File: src/rtl/calc_pkg.sv
// -----------------------------------------------------------------------------
// calc_pkg
// Shared constants for the modulo counter family.
//   MODE_WRAP / MODE_SAT : values for the SATURATE parameter of mod_counter
//   DEF_WIDTH            : default counter register width in bits
// -----------------------------------------------------------------------------
package calc_pkg;

   localparam int MODE_WRAP = 32'sd0;
   localparam int MODE_SAT  = 32'sd1;
   localparam int DEF_WIDTH = 32'sd8;

endpackage : calc_pkg

File: src/rtl/mod_counter_if.sv
// -----------------------------------------------------------------------------
// mod_counter_if
// Control and status bundle of one modulo counter.
//   enable, up_dn, clear, load, load_val : requests from the user (master)
//   q, tc, carry, borrow, sat, load_err  : counter state and flags (slave)
// Clock and reset are not part of the bundle; they stay plain module ports.
// -----------------------------------------------------------------------------
interface mod_counter_if
   import calc_pkg::*;
#(
   parameter int WIDTH = DEF_WIDTH
);

   logic             enable;
   logic             up_dn;
   logic             clear;
   logic             load;
   logic [WIDTH-1:0] load_val;
   logic [WIDTH-1:0] q;
   logic             tc;
   logic             carry;
   logic             borrow;
   logic             sat;
   logic             load_err;

   modport master (
      output enable, up_dn, clear, load, load_val,
      input  q, tc, carry, borrow, sat, load_err
   );

   modport slave (
      input  enable, up_dn, clear, load, load_val,
      output q, tc, carry, borrow, sat, load_err
   );

endinterface : mod_counter_if

File: src/rtl/mod_counter.sv
// -----------------------------------------------------------------------------
// mod_counter
// Up/down modulo-MODULUS counter with clear, load, wrap or saturate at the
// range ends, and cascade-friendly terminal count.
// Ports:
//   clk    : rising-edge clock
//   reset  : synchronous active-low reset
//   bus    : mod_counter_if.slave
//            in  : enable, up_dn, clear, load, load_val
//            out : q (registered), tc (combinational),
//                  carry / borrow / load_err (registered one-cycle pulses),
//                  sat (registered, high while held at a range end)
// Priority at each edge: reset > clear > load > enable.
// -----------------------------------------------------------------------------
module mod_counter
   import calc_pkg::*;
#(
   parameter int WIDTH    = DEF_WIDTH,
   parameter int MODULUS  = 32'sd1 << WIDTH,
   parameter int SATURATE = MODE_WRAP
) (
   input  logic         clk,
   input  logic         reset,
   mod_counter_if.slave bus
);

   // Reject impossible configurations at elaboration time.
   if (WIDTH < 32'sd1) begin : g_bad_width
      $error("mod_counter: WIDTH must be at least 1");
   end
   if ((MODULUS < 32'sd2) || (longint'(MODULUS) > (64'sd1 <<< WIDTH))) begin : g_bad_modulus
      $error("mod_counter: MODULUS must lie in 2 .. 2**WIDTH");
   end

   // The modulus itself needs WIDTH+1 bits when MODULUS == 2**WIDTH.
   localparam logic [WIDTH:0]   MOD_X = (WIDTH+1)'(MODULUS);
   localparam logic [WIDTH:0]   ONE_X = (WIDTH+1)'(32'd1);
   localparam logic [WIDTH-1:0] MAX_Q = WIDTH'(MODULUS - 32'sd1);

   // Registers start at zero so q reads 0 even before the first reset.
   logic [WIDTH-1:0] r_q        = {WIDTH{1'b0}};
   logic             r_carry    = 1'b0;
   logic             r_borrow   = 1'b0;
   logic             r_sat      = 1'b0;
   logic             r_load_err = 1'b0;

   logic [WIDTH:0]   w_up;
   logic [WIDTH:0]   w_dn;
   logic [WIDTH-1:0] w_q_nxt;
   logic             w_carry_nxt;
   logic             w_borrow_nxt;
   logic             w_sat_nxt;
   logic             w_load_err_nxt;

   // One extra bit: w_up reaching MOD_X marks the top end, and the MSB of
   // w_dn going high marks an underflow below zero.
   assign w_up = {1'b0, r_q} + ONE_X;
   assign w_dn = {1'b0, r_q} - ONE_X;

   // Next-state selection following the clear > load > enable priority.
   always_comb begin
      w_q_nxt        = r_q;
      w_carry_nxt    = 1'b0;
      w_borrow_nxt   = 1'b0;
      w_sat_nxt      = r_sat;
      w_load_err_nxt = 1'b0;
      if (bus.clear) begin
         w_q_nxt   = {WIDTH{1'b0}};
         w_sat_nxt = 1'b0;
      end else if (bus.load) begin
         w_sat_nxt = 1'b0;
         if ({1'b0, bus.load_val} < MOD_X) begin
            w_q_nxt = bus.load_val;
         end else begin
            // Out-of-range loads clamp to the top of the range.
            w_q_nxt        = MAX_Q;
            w_load_err_nxt = 1'b1;
         end
      end else if (bus.enable) begin
         if (bus.up_dn) begin
            if (w_up != MOD_X) begin
               w_q_nxt   = w_up[WIDTH-1:0];
               w_sat_nxt = 1'b0;
            end else if (SATURATE == MODE_SAT) begin
               w_sat_nxt = 1'b1;
            end else begin
               w_q_nxt     = {WIDTH{1'b0}};
               w_carry_nxt = 1'b1;
               w_sat_nxt   = 1'b0;
            end
         end else begin
            if (!w_dn[WIDTH]) begin
               w_q_nxt   = w_dn[WIDTH-1:0];
               w_sat_nxt = 1'b0;
            end else if (SATURATE == MODE_SAT) begin
               w_sat_nxt = 1'b1;
            end else begin
               w_q_nxt      = MAX_Q;
               w_borrow_nxt = 1'b1;
               w_sat_nxt    = 1'b0;
            end
         end
      end else begin
         // Idle: count and sat hold, pulses stay low.
         w_q_nxt = r_q;
      end
   end

   // Single registered stage; reset overrides every request and drops pulses.
   always_ff @(posedge clk) begin
      if (!reset) begin
         r_q        <= {WIDTH{1'b0}};
         r_carry    <= 1'b0;
         r_borrow   <= 1'b0;
         r_sat      <= 1'b0;
         r_load_err <= 1'b0;
      end else begin
         r_q        <= w_q_nxt;
         r_carry    <= w_carry_nxt;
         r_borrow   <= w_borrow_nxt;
         r_sat      <= w_sat_nxt;
         r_load_err <= w_load_err_nxt;
      end
   end

   assign bus.q        = r_q;
   assign bus.carry    = r_carry;
   assign bus.borrow   = r_borrow;
   assign bus.sat      = r_sat;
   assign bus.load_err = r_load_err;
   // tc ignores enable so a following stage can use enable & tc.
   assign bus.tc       = bus.up_dn ? (r_q == MAX_Q) : (r_q == {WIDTH{1'b0}});

endmodule : mod_counter

File: src/flat_wrapper.sv
// flat-port wrapper written by rule: the top's interface ports become plain ports
module mod_counter_flat import calc_pkg::*;
#(
   parameter int WIDTH    = DEF_WIDTH,
   parameter int MODULUS  = 32'sd1 << WIDTH,
   parameter int SATURATE = MODE_WRAP
)
  (clk, reset, bus_enable, bus_up_dn, bus_clear, bus_load, bus_load_val, bus_q, bus_tc, bus_carry, bus_borrow, bus_sat, bus_load_err);
  mod_counter_if #(.WIDTH(WIDTH)) bus_i ();
  input  logic clk;
  input  logic reset;
  input wire logic [$bits(bus_i.enable)-1:0] bus_enable;
  input wire logic [$bits(bus_i.up_dn)-1:0] bus_up_dn;
  input wire logic [$bits(bus_i.clear)-1:0] bus_clear;
  input wire logic [$bits(bus_i.load)-1:0] bus_load;
  input wire logic [$bits(bus_i.load_val)-1:0] bus_load_val;
  output wire logic [$bits(bus_i.q)-1:0] bus_q;
  output wire logic [$bits(bus_i.tc)-1:0] bus_tc;
  output wire logic [$bits(bus_i.carry)-1:0] bus_carry;
  output wire logic [$bits(bus_i.borrow)-1:0] bus_borrow;
  output wire logic [$bits(bus_i.sat)-1:0] bus_sat;
  output wire logic [$bits(bus_i.load_err)-1:0] bus_load_err;
  assign bus_i.enable = bus_enable;
  assign bus_i.up_dn = bus_up_dn;
  assign bus_i.clear = bus_clear;
  assign bus_i.load = bus_load;
  assign bus_i.load_val = bus_load_val;
  assign bus_q = bus_i.q;
  assign bus_tc = bus_i.tc;
  assign bus_carry = bus_i.carry;
  assign bus_borrow = bus_i.borrow;
  assign bus_sat = bus_i.sat;
  assign bus_load_err = bus_i.load_err;
  mod_counter #(.WIDTH(WIDTH), .MODULUS(MODULUS), .SATURATE(SATURATE)) u_core (.clk(clk), .reset(reset), .bus(bus_i));
endmodule
File: config.mk
export PLATFORM = asap7
export DESIGN_NAME = mod_counter_flat
export DESIGN_NICKNAME = d
export VERILOG_FILES = /design/src/rtl/calc_pkg.sv /design/src/rtl/mod_counter_if.sv /design/src/rtl/mod_counter.sv /design/src/flat_wrapper.sv
export SDC_FILE = /design/constraint.sdc
export NUM_CORES = 1
export LEC_CHECK = 0
export BUFFER_PORTS_ARGS = -buffer_cell BUFx2_ASAP7_75t_R
export CORE_MARGIN = 2
export CORE_UTILIZATION = 51
export CORNER = TC
export CTS_CLUSTER_SIZE = 12
export DETAILED_ROUTE_END_ITERATION = 7
export PLACE_DENSITY = 0.8
export RECOVER_POWER = 25
export SYNTH_ARGS = -nofsm -noshare
export SYNTH_HDL_FRONTEND = slang
export SYNTH_SLANG_ARGS = --single-unit
export TNS_END_PERCENT = 100
File: constraint.sdc
# times in ps, capacitances in fF
create_clock -name clk -period 260 [get_ports clk]
set_input_delay 39 -clock clk [delete_from_list [all_inputs] [get_ports clk]]
set_output_delay 39 -clock clk [all_outputs]
set_load 1 [all_outputs]
[Yosys cells after proc, flatten, opt, wreduce, memory -nomap -nowiden]
Index checks and enable logic that the tools add are counted.
Word-level totals
  word-level logic and storage cells: 23
  bits of input ports: 14
  register bits: 10
  output and inout bits: 13
Cells by class
  $add $sub $neg: 2
  reductions and logical operators: 5
  bitwise operators: 3
  multiplexer cells: 8
  eq/ne operators: 2
Operator list (number)
  8-bit two-way mux: 5
  5-bit OR reduction: 2
  8-bit by 1-bit adder with 9-bit output, second input constant: 1
  9-bit inequality test, second input constant: 1
  8-bit by 1-bit subtractor with 9-bit output, second input constant: 1
  8-bit equality test, second input constant: 1
  8-bit zero test: 1
  1-bit two-way mux: 3
  1-bit inverter: 3
  2-bit nonzero test: 1
  2-bit OR reduction: 1

[Longest topological paths before layout]
Gate-level depths: netlist of run 1.
  depth after elaboration: 6
  depth in mapped cells: 6
  depth with buffers taken out: 5

[Least setup slack after synthesis of run 1]
Ideal clock, no wire load.
  path kind: register -> register
  start point: register u_core.r_q[0] (netlist: u_core.bus.q[0])
  end point: register u_core.r_q[7] (netlist: u_core.bus.q[7])
  arrival: 224.6 ps
  required time: 239.9 ps
  setup time: 20.1 ps
  slack: 15.3 ps
  cell stages (with the launch flop): 7
  period minus slack after synthesis: 244.7 ps
  path buffers: 1
  cell sequence: DFFHQNx1 > BUFx6f > AND4x1 > AND5x1 > OA21x2 > XNOR2x1 > OA211x2
On the way
  cells in the longest elaborated chain, start to end: 6
  elaborated cells between the ends (all ways): 8
  those cells by class: 2 x add/sub; 1 x eq/ne; 5 x mux
Ends and longest elaborated chain
  from (decl): RTL line mod_counter.sv:41  | logic [WIDTH-1:0] r_q = {WIDTH{1'b0}};
  from (signal assigned): RTL line mod_counter.sv:112  | r_q <= {WIDTH{1'b0}};
  from (signal assigned): RTL line mod_counter.sv:118  | r_q <= w_q_nxt;
  8-bit by 1-bit adder with 9-bit output: RTL line mod_counter.sv:57  | assign w_up = {1'b0, r_q} + ONE_X;
  9-bit inequality test: RTL line mod_counter.sv:81  | if (w_up != MOD_X) begin
  8-bit two-way mux: RTL line mod_counter.sv:81
  8-bit two-way mux (*): RTL line mod_counter.sv:80  | if (bus.up_dn) begin
  8-bit two-way mux (*): RTL line mod_counter.sv:79  | end else if (bus.enable) begin
  8-bit two-way mux (*): RTL line mod_counter.sv:70  | end else if (bus.load) begin
Every way passes the cells marked *; elsewhere a longest branch is shown, timed or not. The select of a mux whose other input is x is not followed.
A chain may end at the register's enable or synchronous reset.

[Final worst setup path of run 1]
  start point: register u_core.r_q[2] (netlist: u_core.bus.q[2])
  end point: output port bus_tc
On the way
  cells in the longest elaborated chain, start to end: 2
  elaborated cells between the ends (all ways): 3
  those cells by class: 1 x eq/ne; 1 x mux; 1 x reduce/logical
Ends and longest elaborated chain
  8-bit equality test or 8-bit zero test (tied branches): RTL line mod_counter.sv:132  | assign bus.tc = bus.up_dn ? (r_q == MAX_Q) : (r_q == {WIDTH{1'b0}});
  1-bit two-way mux (*): RTL line mod_counter.sv:132
  to (decl): RTL line flat_wrapper.sv:18  | output wire logic [$bits(bus_i.tc)-1:0] bus_tc;
Every way passes the cells marked *; elsewhere a longest branch is shown, timed or not.

==> results.cfg, run 1 <==
[outcome]
status = complete, but fails checks
violations = negative setup slack

[sta]
max_slew_margin = 0.838
period_needed_ps = 275
setup_viol = 1
fin_worst_skew_ps = 2.23
period_share = 1.06
setup_slack_ps = -15.4
fmax_ghz = 3.63
rsz0062_at_grt = yes
hold_viol_final = 0
holdWs_ps = 28.2
slew_violations = 0
tightestPinTransition_ps = 51.8

[place]
place_worst_setup_slack_ps = 13.1
gp_congestion = 0.495
portBuffers = 24
dp_hpwl_um = 205

[global_route]
grt_most_used_layer = M2
grt_use_m2 = 0.0847
overflow = 0
groute.usage.overall = 0.0423
grt.m4_usage = 0.0211
grt_max_degree = 13
use_m3 = 0.0776
grt_pass1_wl_um = 410
grt_pass1_vias = 905

[clock_network]
clk_latency_ps = 40
root_buffer = BUFx2
cts_tree = built
cts_max_path_buffers = 2
cts_hold_buf = 0
clock_sinks = 10
numCtsBuffers = 3
clkTransAtPathRegs_ps = 22
htree_levels = 1

[route]
detail-route-antenna-nets = 0
wl_m4_um = 25
drt-initial-drc-count = 61
dr.pass1.iters = 2
via_per_inst = 5.92
wl_um = 255
avgRoutedWirePerCell_um = 1.58
num_vias = 953
drc_errors = 0
wl_m3_um = 118
wl_m2_um = 93

[synth]
netlist_area_um2 = 10.8
yosysTopAreaCellShare = 0.271
synth-simple-area-share = 0.378
synth_cell_types = 25
syn_area_per_cell_um2 = 0.113
synth_comb_area_leader = simple AND/OR/NAND/NOR gates
synthCells = 95
yosysWarnings = 1
synth.area.top_cells = DFFHQNx1, AND2x2, XNOR2x2
seq_area_frac_synth = 0.271
ys_ff_latch = 10
post_synth_xor_area_fraction = 0.0907
synth.largest_area_cell = DFFHQNx1
synth_compound_area_frac = 0.137
synth_adder_area_share = 0

[finish]
nets = 144
antenna_cells = 0
syn_to_final_growth_pct = 32.7
final_cell_mix = BUFx2, INVx1, BUFx3, DFFHQNx1, AND2x2
final_common_cell = BUFx2
nFillCells = 114
drive_gt1_frac = 0.481

[floorplan]
io_pins = 27
coreArea_um2 = 19.6
die_area_um2 = 73.9
rows = 16
die_h_um = 8.60
die_w_um = 8.60
start_util = 0.550

[worst_hold_path]
min_to = u_core.bus.q[1]$_SDFFE_PP0P_
whs_path_depth = 2
min_from = bus_load_val[1]
hold_class = in2reg

[worst_setup_path]
path_class = reg2out
rr_startpoint = u_core.bus.q[2]$_SDFFE_PP0P_
cp_data_required_time_ps = 221
cp.arrival_ps = 236
start_kind = flip-flop
reg2reg_depth = 6
cp-end-kind = output port
cp_max_fo = 5
r2r-end = u_core.bus.q[7]$_SDFFE_PP0P_
ff2ff_setup_slack_ps = 2

[power]
cellLeakagePower_nw = 12.9
power.density_nw_per_um2 = 8510
ir_drop_mv = 2.71

[job]
drv_cap = 0
==> flip-flops by register name (all words and copies together) (netlist names) <==
signal / flops
u_core.bus.carry: 1
u_core.bus.q: 8
u_core.bus.borrow: 1
==> critical path, stage by stage, from the launching register on <==
cell and delay, ps:
DFFHQNx1 71, AND4x1 40, AND5x1 46, AO21x1 22, BUFx3 17
==> repair_timing <==
item	CTS	global route
pin swaps	3	2
endpoints found under the setup margin	1	2
hold endpoints to repair	0	0
gates resized for setup	2	0
setup buffers	6	0
==> logic make-up after synthesis <==
logic type                count (synthesis)
other                                     1
xor gates and xnor gates                  6
DFF                                      10
AOI/OAI and AO/OA                        14
buffers and inverters                    22
and+or+nand+nor                          42
==> power breakdown <==
part / switching, mW / internal (mW)
clock: 0.0175 / 0.0188
combinational: 0.0149 / 0.0203
sequential: 0.00251 / 0.0477
total: 0.0349 / 0.0869
==> cell type report <==
class | count | area, um^2 | share of cell area
Multi-Input combinational cell | 62 | 6.52 | 0.456
Tap cell | 32 | 0.933 | 0.0652
Sequential cell | 10 | 2.92 | 0.204
Clock buffer | 4 | 0.335 | 0.0234
Timing Repair Buffer | 37 | 2.89 | 0.202
Inverter | 14 | 0.627 | 0.0438
Tie cell | 2 | 0.0875 | 0.00612
==> how the worst max path moves through the flow <==
stage | slack, ps | depth (start not counted) | startpoint | endpoint
global placement | 16 | 5 | u_core.bus.q[1]$_SDFFE_PP0P_ | u_core.bus.q[7]$_SDFFE_PP0P_
detailed placement | 13 | 5 | u_core.bus.q[1]$_SDFFE_PP0P_ | u_core.bus.q[7]$_SDFFE_PP0P_
finish | -15 | 4 | u_core.bus.q[2]$_SDFFE_PP0P_ | bus_tc
CTS | -16 | 6 | u_core.bus.q[3]$_SDFFE_PP0P_ | bus_tc
floorplan | 15 | 6 | u_core.bus.q[0]$_SDFFE_PP0P_ | u_core.bus.q[7]$_SDFFE_PP0P_
global route | -24 | 6 | u_core.bus.q[3]$_SDFFE_PP0P_ | bus_tc
==> cell usage after synthesis (all sizes together) <==
library cell,number
NAND3,2
OA211,3
XNOR2,5
BUF,8
XOR2,1
AND4,5
AND2,8
AND3,6
NAND2,3
AND5,5
OA21,2
DFFHQN,10
INV,14
NOR2,5
OR2,2
TIELO,1
AO221,1
AOI21,1
AO22,1
AO21,6
OR5,1
OR3,5
==> per-layer routing <==
layer	up-vias	share of wire
M1	387	-
M2	488	0.36
M7	-	0
M6	0	0
M3	58	0.46
M5	0	0.067
M4	20	0.098
==> through the flow <==
stage	std cells	total power, mW	cell area (um^2)	utilization	setup TNS (ps)
floorplan	96	0.0758	10.8	-	0
global placement	151	0.0841	13.4	0.685	0
detailed placement	151	0.0845	13.4	0.685	0
CTS	161	0.122	14.3	0.731	-16.0
global route	161	0.126	14.3	0.730	-25.6
finish	161	0.122	14.3	0.730	-15.4
(Power assumes the default switching activity.)
==> run 2: changes to the inputs <==
CELL_PAD_IN_SITES_DETAIL_PLACEMENT = 1   (was not set)
CELL_PAD_IN_SITES_GLOBAL_PLACEMENT = 2   (was not set)
CORE_UTILIZATION = 30   (was 51)
PLACE_DENSITY = not set   (was 0.8)
PLACE_DENSITY_LB_ADDON = 0.1   (was not set)
==> run 2 against run 1 <==
  * The run still ends with negative setup slack unresolved
  * Worst setup slack better by 6.2 ps
  * Clock power rose by 2%
  * Cell count increased by 8.1%
  * Total power is 1.1% higher
  * Critical endpoint unchanged
  * Highest routed layer unchanged
==> results.cfg, run 2 (synthesis gave the netlist of run 1 again) <==
[worst_setup_path]
cp-end-kind = output port
r2r-end = u_core.bus.q[5]$_SDFFE_PP0P_
crit_path_start = u_core.bus.q[3]$_SDFFE_PP0P_
cpMostUsedCell = BUFx3
critPathMaxStageDelay_ps = 56
start_kind = flip-flop
cp_data_required_time_ps = 221
rr_startpoint = u_core.bus.q[0]$_SDFFE_PP0P_
path_buf_inv = 2
cp_max_fo = 2
crit_slowest_cell = DFFHQNx1
path_class = reg2out
path_cells = BUFx3 > NOR2x1 > AND5x1 > AND2x2 > AO21x1 > BUFx3
ff2ff_setup_slack_ps = -5
crit_family = simple AND/OR/NAND/NOR gates
reg2reg_depth = 7
cp.arrival_ps = 230

[global_route]
overflow = 0
grt_max_degree = 12
grt_pass1_vias = 982
groute.usage.overall = 0.0364
grt_pass1_wl_um = 458

[route]
wl_m3_um = 140
wl_m4_um = 21
drt-initial-drc-count = 9
via_per_inst = 5.48
dr.pass1.iters = 2
wl_m2_um = 116
avgRoutedWirePerCell_um = 1.69
wl_um = 294
detail-route-antenna-nets = 0
drc_errors = 0
num_vias = 954

[finish]
drive_gt1_frac = 0.492
antenna_cells = 0
nets = 147
final_common_cell = BUFx2
largest_register_ffs = 8
stdcell_area_um2 = 14.9
syn_to_final_growth_pct = 37.9
multiInputGateArea_um2 = 6.52
nFillCells = 267
seqCellArea_um2 = 2.92
final_cell_mix = BUFx2, BUFx3, INVx1, DFFHQNx1, AND2x2

[clock_network]
cts_tree = built
htree_levels = 1
numCtsBuffers = 3
clkTransAtPathRegs_ps = 23
cts_hold_buf = 0
clk_latency_ps = 41
clock_sinks = 10
cts_max_path_buffers = 2
root_buffer = BUFx2

[power]
p_seq_frac = 0.403
clockPowerShare = 0.302
combPwrFrac = 0.295
cellLeakagePower_nw = 13.6
ir_drop_mv = 1.57
intPower_uw = 87.2
p_sw_uw = 35.9
swShare = 0.292
power.density_nw_per_um2 = 8280

[floorplan]
io_pins = 27
coreArea_um2 = 33.7
die_h_um = 9.99
rows = 21
die_w_um = 9.99
die_area_um2 = 99.8
start_util = 0.320

[sta]
fmax_ghz = 3.71
setup_slack_ps = -9.26
max_slew_margin = 0.792
slew_violations = 0
period_share = 1.04
setup_viol = 2
period_needed_ps = 269
hold_viol_final = 0
tns_ps = -14.5
tightestPinTransition_ps = 66.5
fin_worst_skew_ps = 2.66
rsz0062_at_grt = yes

[worst_hold_path]
hold_class = in2reg
min_to = u_core.bus.q[1]$_SDFFE_PP0P_
min_from = bus_load_val[1]
whs_path_depth = 2

[place]
placed_cell_area_um2 = 13.6
gp_congestion = 0.482
dp_hpwl_um = 226
portBuffers = 24

[outcome]
status = complete, but fails checks
violations = negative setup slack

[job]
drv_cap = 0
run 2: power groups by stage:
stage	Clock, mW	Sequential (mW)	Combinational [mW]
global route	0.0388	0.0498	0.0382
finish	0.0372	0.0496	0.0363
floorplan	0	0.0513	0.0245
global placement	0	0.0520	0.0325
CTS	0.0374	0.0496	0.0366
detailed placement	0	0.0520	0.0326
run 2: worst max path at each step:
stage | end | slack (ps) | depth (start not counted)
after detailed placement | u_core.bus.q[7]$_SDFFE_PP0P_ | 14 | 5
after floorplan | u_core.bus.q[7]$_SDFFE_PP0P_ | 15 | 6
after global routing | bus_tc | -16 | 6
after CTS | bus_tc | -10 | 6
after global placement | u_core.bus.q[7]$_SDFFE_PP0P_ | 16 | 5
final | bus_tc | -9 | 6
run 2: what timing repair did:
| action | CTS | global route |
|---|---|---|
| gates resized for setup | 2 | 0 |
| setup buffers | 9 | 1 |
| pin swaps | 4 | 0 |
| endpoints found under the setup margin | 1 | 1 |
run 2: cell type report:
| cell class | count | share of cell area |
|---|---|---|
| multi-input combinational | 62 | 0.439 |
| timing repair buffer | 40 | 0.212 |
| inverter | 14 | 0.0422 |
| sequential | 10 | 0.196 |
| clock buffer | 4 | 0.0226 |
| tie | 2 | 0.00589 |
| tap | 42 | 0.0824 |
run 2: routing by layer:
| layer | global-route usage | vias up | part of all wire |
|---|---|---|---|
| M7 | 0 | - | 0 |
| M6 | 0 | 0 | 0 |
| M2 | 0.0663 | 510 | 0.39 |
| M4 | 0.0212 | 14 | 0.071 |
| M5 | 0.0151 | 0 | 0.054 |
| M1 | - | 392 | - |
| M3 | 0.0745 | 38 | 0.48 |
run 2: per-stage QoR:
stage                     setup WS (ps)  total power [mW]  hold slack [ps]  instances  utilization
after detailed placement           13.9            0.0846             70.1        160        0.405
after global placement             16.3            0.0845             70.1        160        0.405
after floorplan                    15.3            0.0758             58.1         96            -
after CTS                         -10.5             0.124             27.0        173        0.439
after global routing              -16.2             0.127             26.4        174        0.441
final                             -9.26             0.123             27.4        174        0.441
==> run 3: changes to the inputs <==
ABC_AREA = 1   (was not set)
CORE_UTILIZATION = 33   (was 30)
CTS_CLUSTER_DIAMETER = 5   (was not set)
==> run 3 against run 2 <==
  * The flow still finishes with violations (negative setup slack)
  * Register-to-register slack better by 27 ps
  * Worst setup slack worse by 9.0 ps
  * Core utilization rose by 2.0 points
  * Synthesized cell count grew 34%
  * Sequential share of layout area is 4.7 points lower
  * Count of clock-buffer cells in the layout decreased by 1
  * Design area up 34%
  * Total power up 7.1%
  * Cell count grew 28%
  * Worst hold slack lost 10 ps
  * Largest power group is now combinational cells
  * Highest routed layer unchanged
==> results.cfg, run 3 <==
[finish]
final_cell_mix = BUFx3, BUFx2, INVx1
stdcell_count = 222
antenna_cells = 0
nets = 190
syn_to_final_growth_pct = 33.3
final_common_cell = BUFx3
nFillCells = 324
drive_gt1_frac = 0.466
largest_register_ffs = 8
multiInputGateArea_um2 = 9.87
seqCellArea_um2 = 2.96
post-route-util = 0.461
stdcell_area_um2 = 19.8

[floorplan]
die_h_um = 10.7
die_area_um2 = 115
start_util = 0.346
die_w_um = 10.7
rows = 24
coreArea_um2 = 43.0
io_pins = 27

[clock_network]
root_buffer = BUFx2
cts_tree = built
clk_latency_ps = 40
numCtsBuffers = 3
cts_hold_buf = 0
cts_max_path_buffers = 2
htree_levels = 1
clock_sinks = 10
clkTransAtPathRegs_ps = 20

[route]
avgRoutedWirePerCell_um = 1.72
wl_m3_um = 184
wl_um = 381
drc_errors = 0
detail-route-antenna-nets = 0
wl_m4_um = 29
drt-initial-drc-count = 15
via_per_inst = 5.51
wl_m2_um = 144
dr.pass1.iters = 2
num_vias = 1223

[worst_setup_path]
crit_slowest_cell = DFFHQNx2
path_buf_inv = 1
start_kind = flip-flop
cp_max_fo = 4
ff2ff_setup_slack_ps = 22
critPathMaxStageDelay_ps = 77
path_cells = NOR2x2 > NAND2x2 > OR5x2 > OAI21x1 > BUFx3
path_class = reg2out
rr_startpoint = u_core.bus.q[1]$_SDFFE_PP0P_
cp_data_required_time_ps = 221
crit_path_start = u_core.bus.q[1]$_SDFFE_PP0P_
crit_family = simple AND/OR/NAND/NOR gates
cp-end-kind = output port
cp.arrival_ps = 239

[synth]
netlist_area_um2 = 14.9
yosysWarnings = 1
seq_area_frac_synth = 0.196
synthArstFlopShare = 0
syn_area_per_cell_um2 = 0.117
yosysTopAreaCellShare = 0.196
ys_ff_latch = 10
synth_cell_types = 27
synth.area.top_cells = DFFHQNx1, AOI21x1, OAI21x1
synth.largest_area_cell = DFFHQNx1
synthMostInstantiatedCell = INVx1
synthCells = 127
synth-main-ff-cell = DFFHQNx1
synth_commonest_cells = INVx1, AOI21x1, NAND2x1, NOR2x1, OAI21x1

[power]
ir_drop_mv = 1.24
power_uw = 132
cellLeakagePower_nw = 18.0
power.density_nw_per_um2 = 6640

[global_route]
grt_pass1_vias = 1225
groute.usage.overall = 0.0419
grt_max_degree = 11
overflow = 0
grt_pass1_wl_um = 599

[sta]
period_needed_ps = 278
slew_violations = 0
setup_viol = 1
tightestPinTransition_ps = 60.6
fin_worst_skew_ps = 2.83
period_share = 1.07
tns_ps = -18.3
hold_viol_final = 0
fmax_ghz = 3.59
max_slew_margin = 0.811
rsz0062_at_grt = yes
setup_slack_ps = -18.3

[worst_hold_path]
min_from = bus_load_val[3]
hold_class = in2reg

[place]
portBuffers = 24
gp_congestion = 0.514
dp_hpwl_um = 313
dp_cells = 206
placed_cell_area_um2 = 18.4

[outcome]
violations = negative setup slack
status = complete, but fails checks

[job]
drv_cap = 0
## run 3: cell count changes after synthesis, sizes merged, moves of 6 or more
cell / previous run / this run
OAI21: 0 / 11
AOI22: 0 / 6
NOR2: 5 / 18
AOI21: 1 / 13
NAND2: 3 / 17
## run 3: logic make-up after synthesis
| family | after synthesis | synth area share |
|---|---|---|
| and+or+nand+nor | 46 | 0.332 |
| AOI/OAI and AO/OA | 39 | 0.310 |
| xor gates and xnor gates | 2 | 0.0215 |
| other | 1 | 0.00294 |
| DFF | 10 | 0.196 |
| buffers and inverters | 29 | 0.138 |
## run 3: worst min-delay path: stages
cell	delay [ps]
BUFx2	16
AOI22x1	10
AOI21x1	10
## run 3: cell type report
type                       count  area share
multi-input combinational     87       0.497
timing repair buffer          53       0.220
sequential                    10       0.149
tap                           48      0.0705
inverter                      19      0.0478
clock buffer                   3      0.0110
tie                            2     0.00441
## run 3: layer usage
metal	global-route usage	up-vias	share of wire
M2	0.0829	654	0.38
M6	0	0	0
M1	-	502	-
M4	0.0197	20	0.076
M3	0.0865	47	0.48
M5	0.0133	0	0.058
M7	0	-	0
## run 3: report_power, final
part | switching (mW) | internal [mW] | total (mW)
registers | 0.00227 | 0.0477 | 0.0500
logic | 0.0294 | 0.0249 | 0.0543
clock network | 0.0156 | 0.0119 | 0.0275
## run 3: path summary, 6_finish.rpt
| check | end | cells past startpoint |
|---|---|---|
| worst min register to register | u_core.bus.borrow$_SDFF_PP0_ | 1 |
| worst max-delay path | bus_tc | 5 |
| worst max register to register | u_core.bus.q[7]$_SDFFE_PP0P_ | 9 |
| worst min-delay path | u_core.bus.q[3]$_SDFFE_PP0P_ | 3 |
## run 3: timing repair
action | in CTS | in global routing
pin swaps | 2 | 2
setup endpoints to repair | 1 | 1
resized for setup | 4 | 0
setup buffers | 5 | 8
## run 3: per-stage QoR
| step | hold slack (ps) | worst slack [ps] |
|---|---|---|
| floorplan | 42.2 | 30.4 |
| global placement | 63.7 | 19.8 |
| detailed placement | 63.9 | 14.9 |
| CTS | 15.3 | -20.8 |
| global route | 15.5 | -26.6 |
| finish | 17.3 | -18.3 |
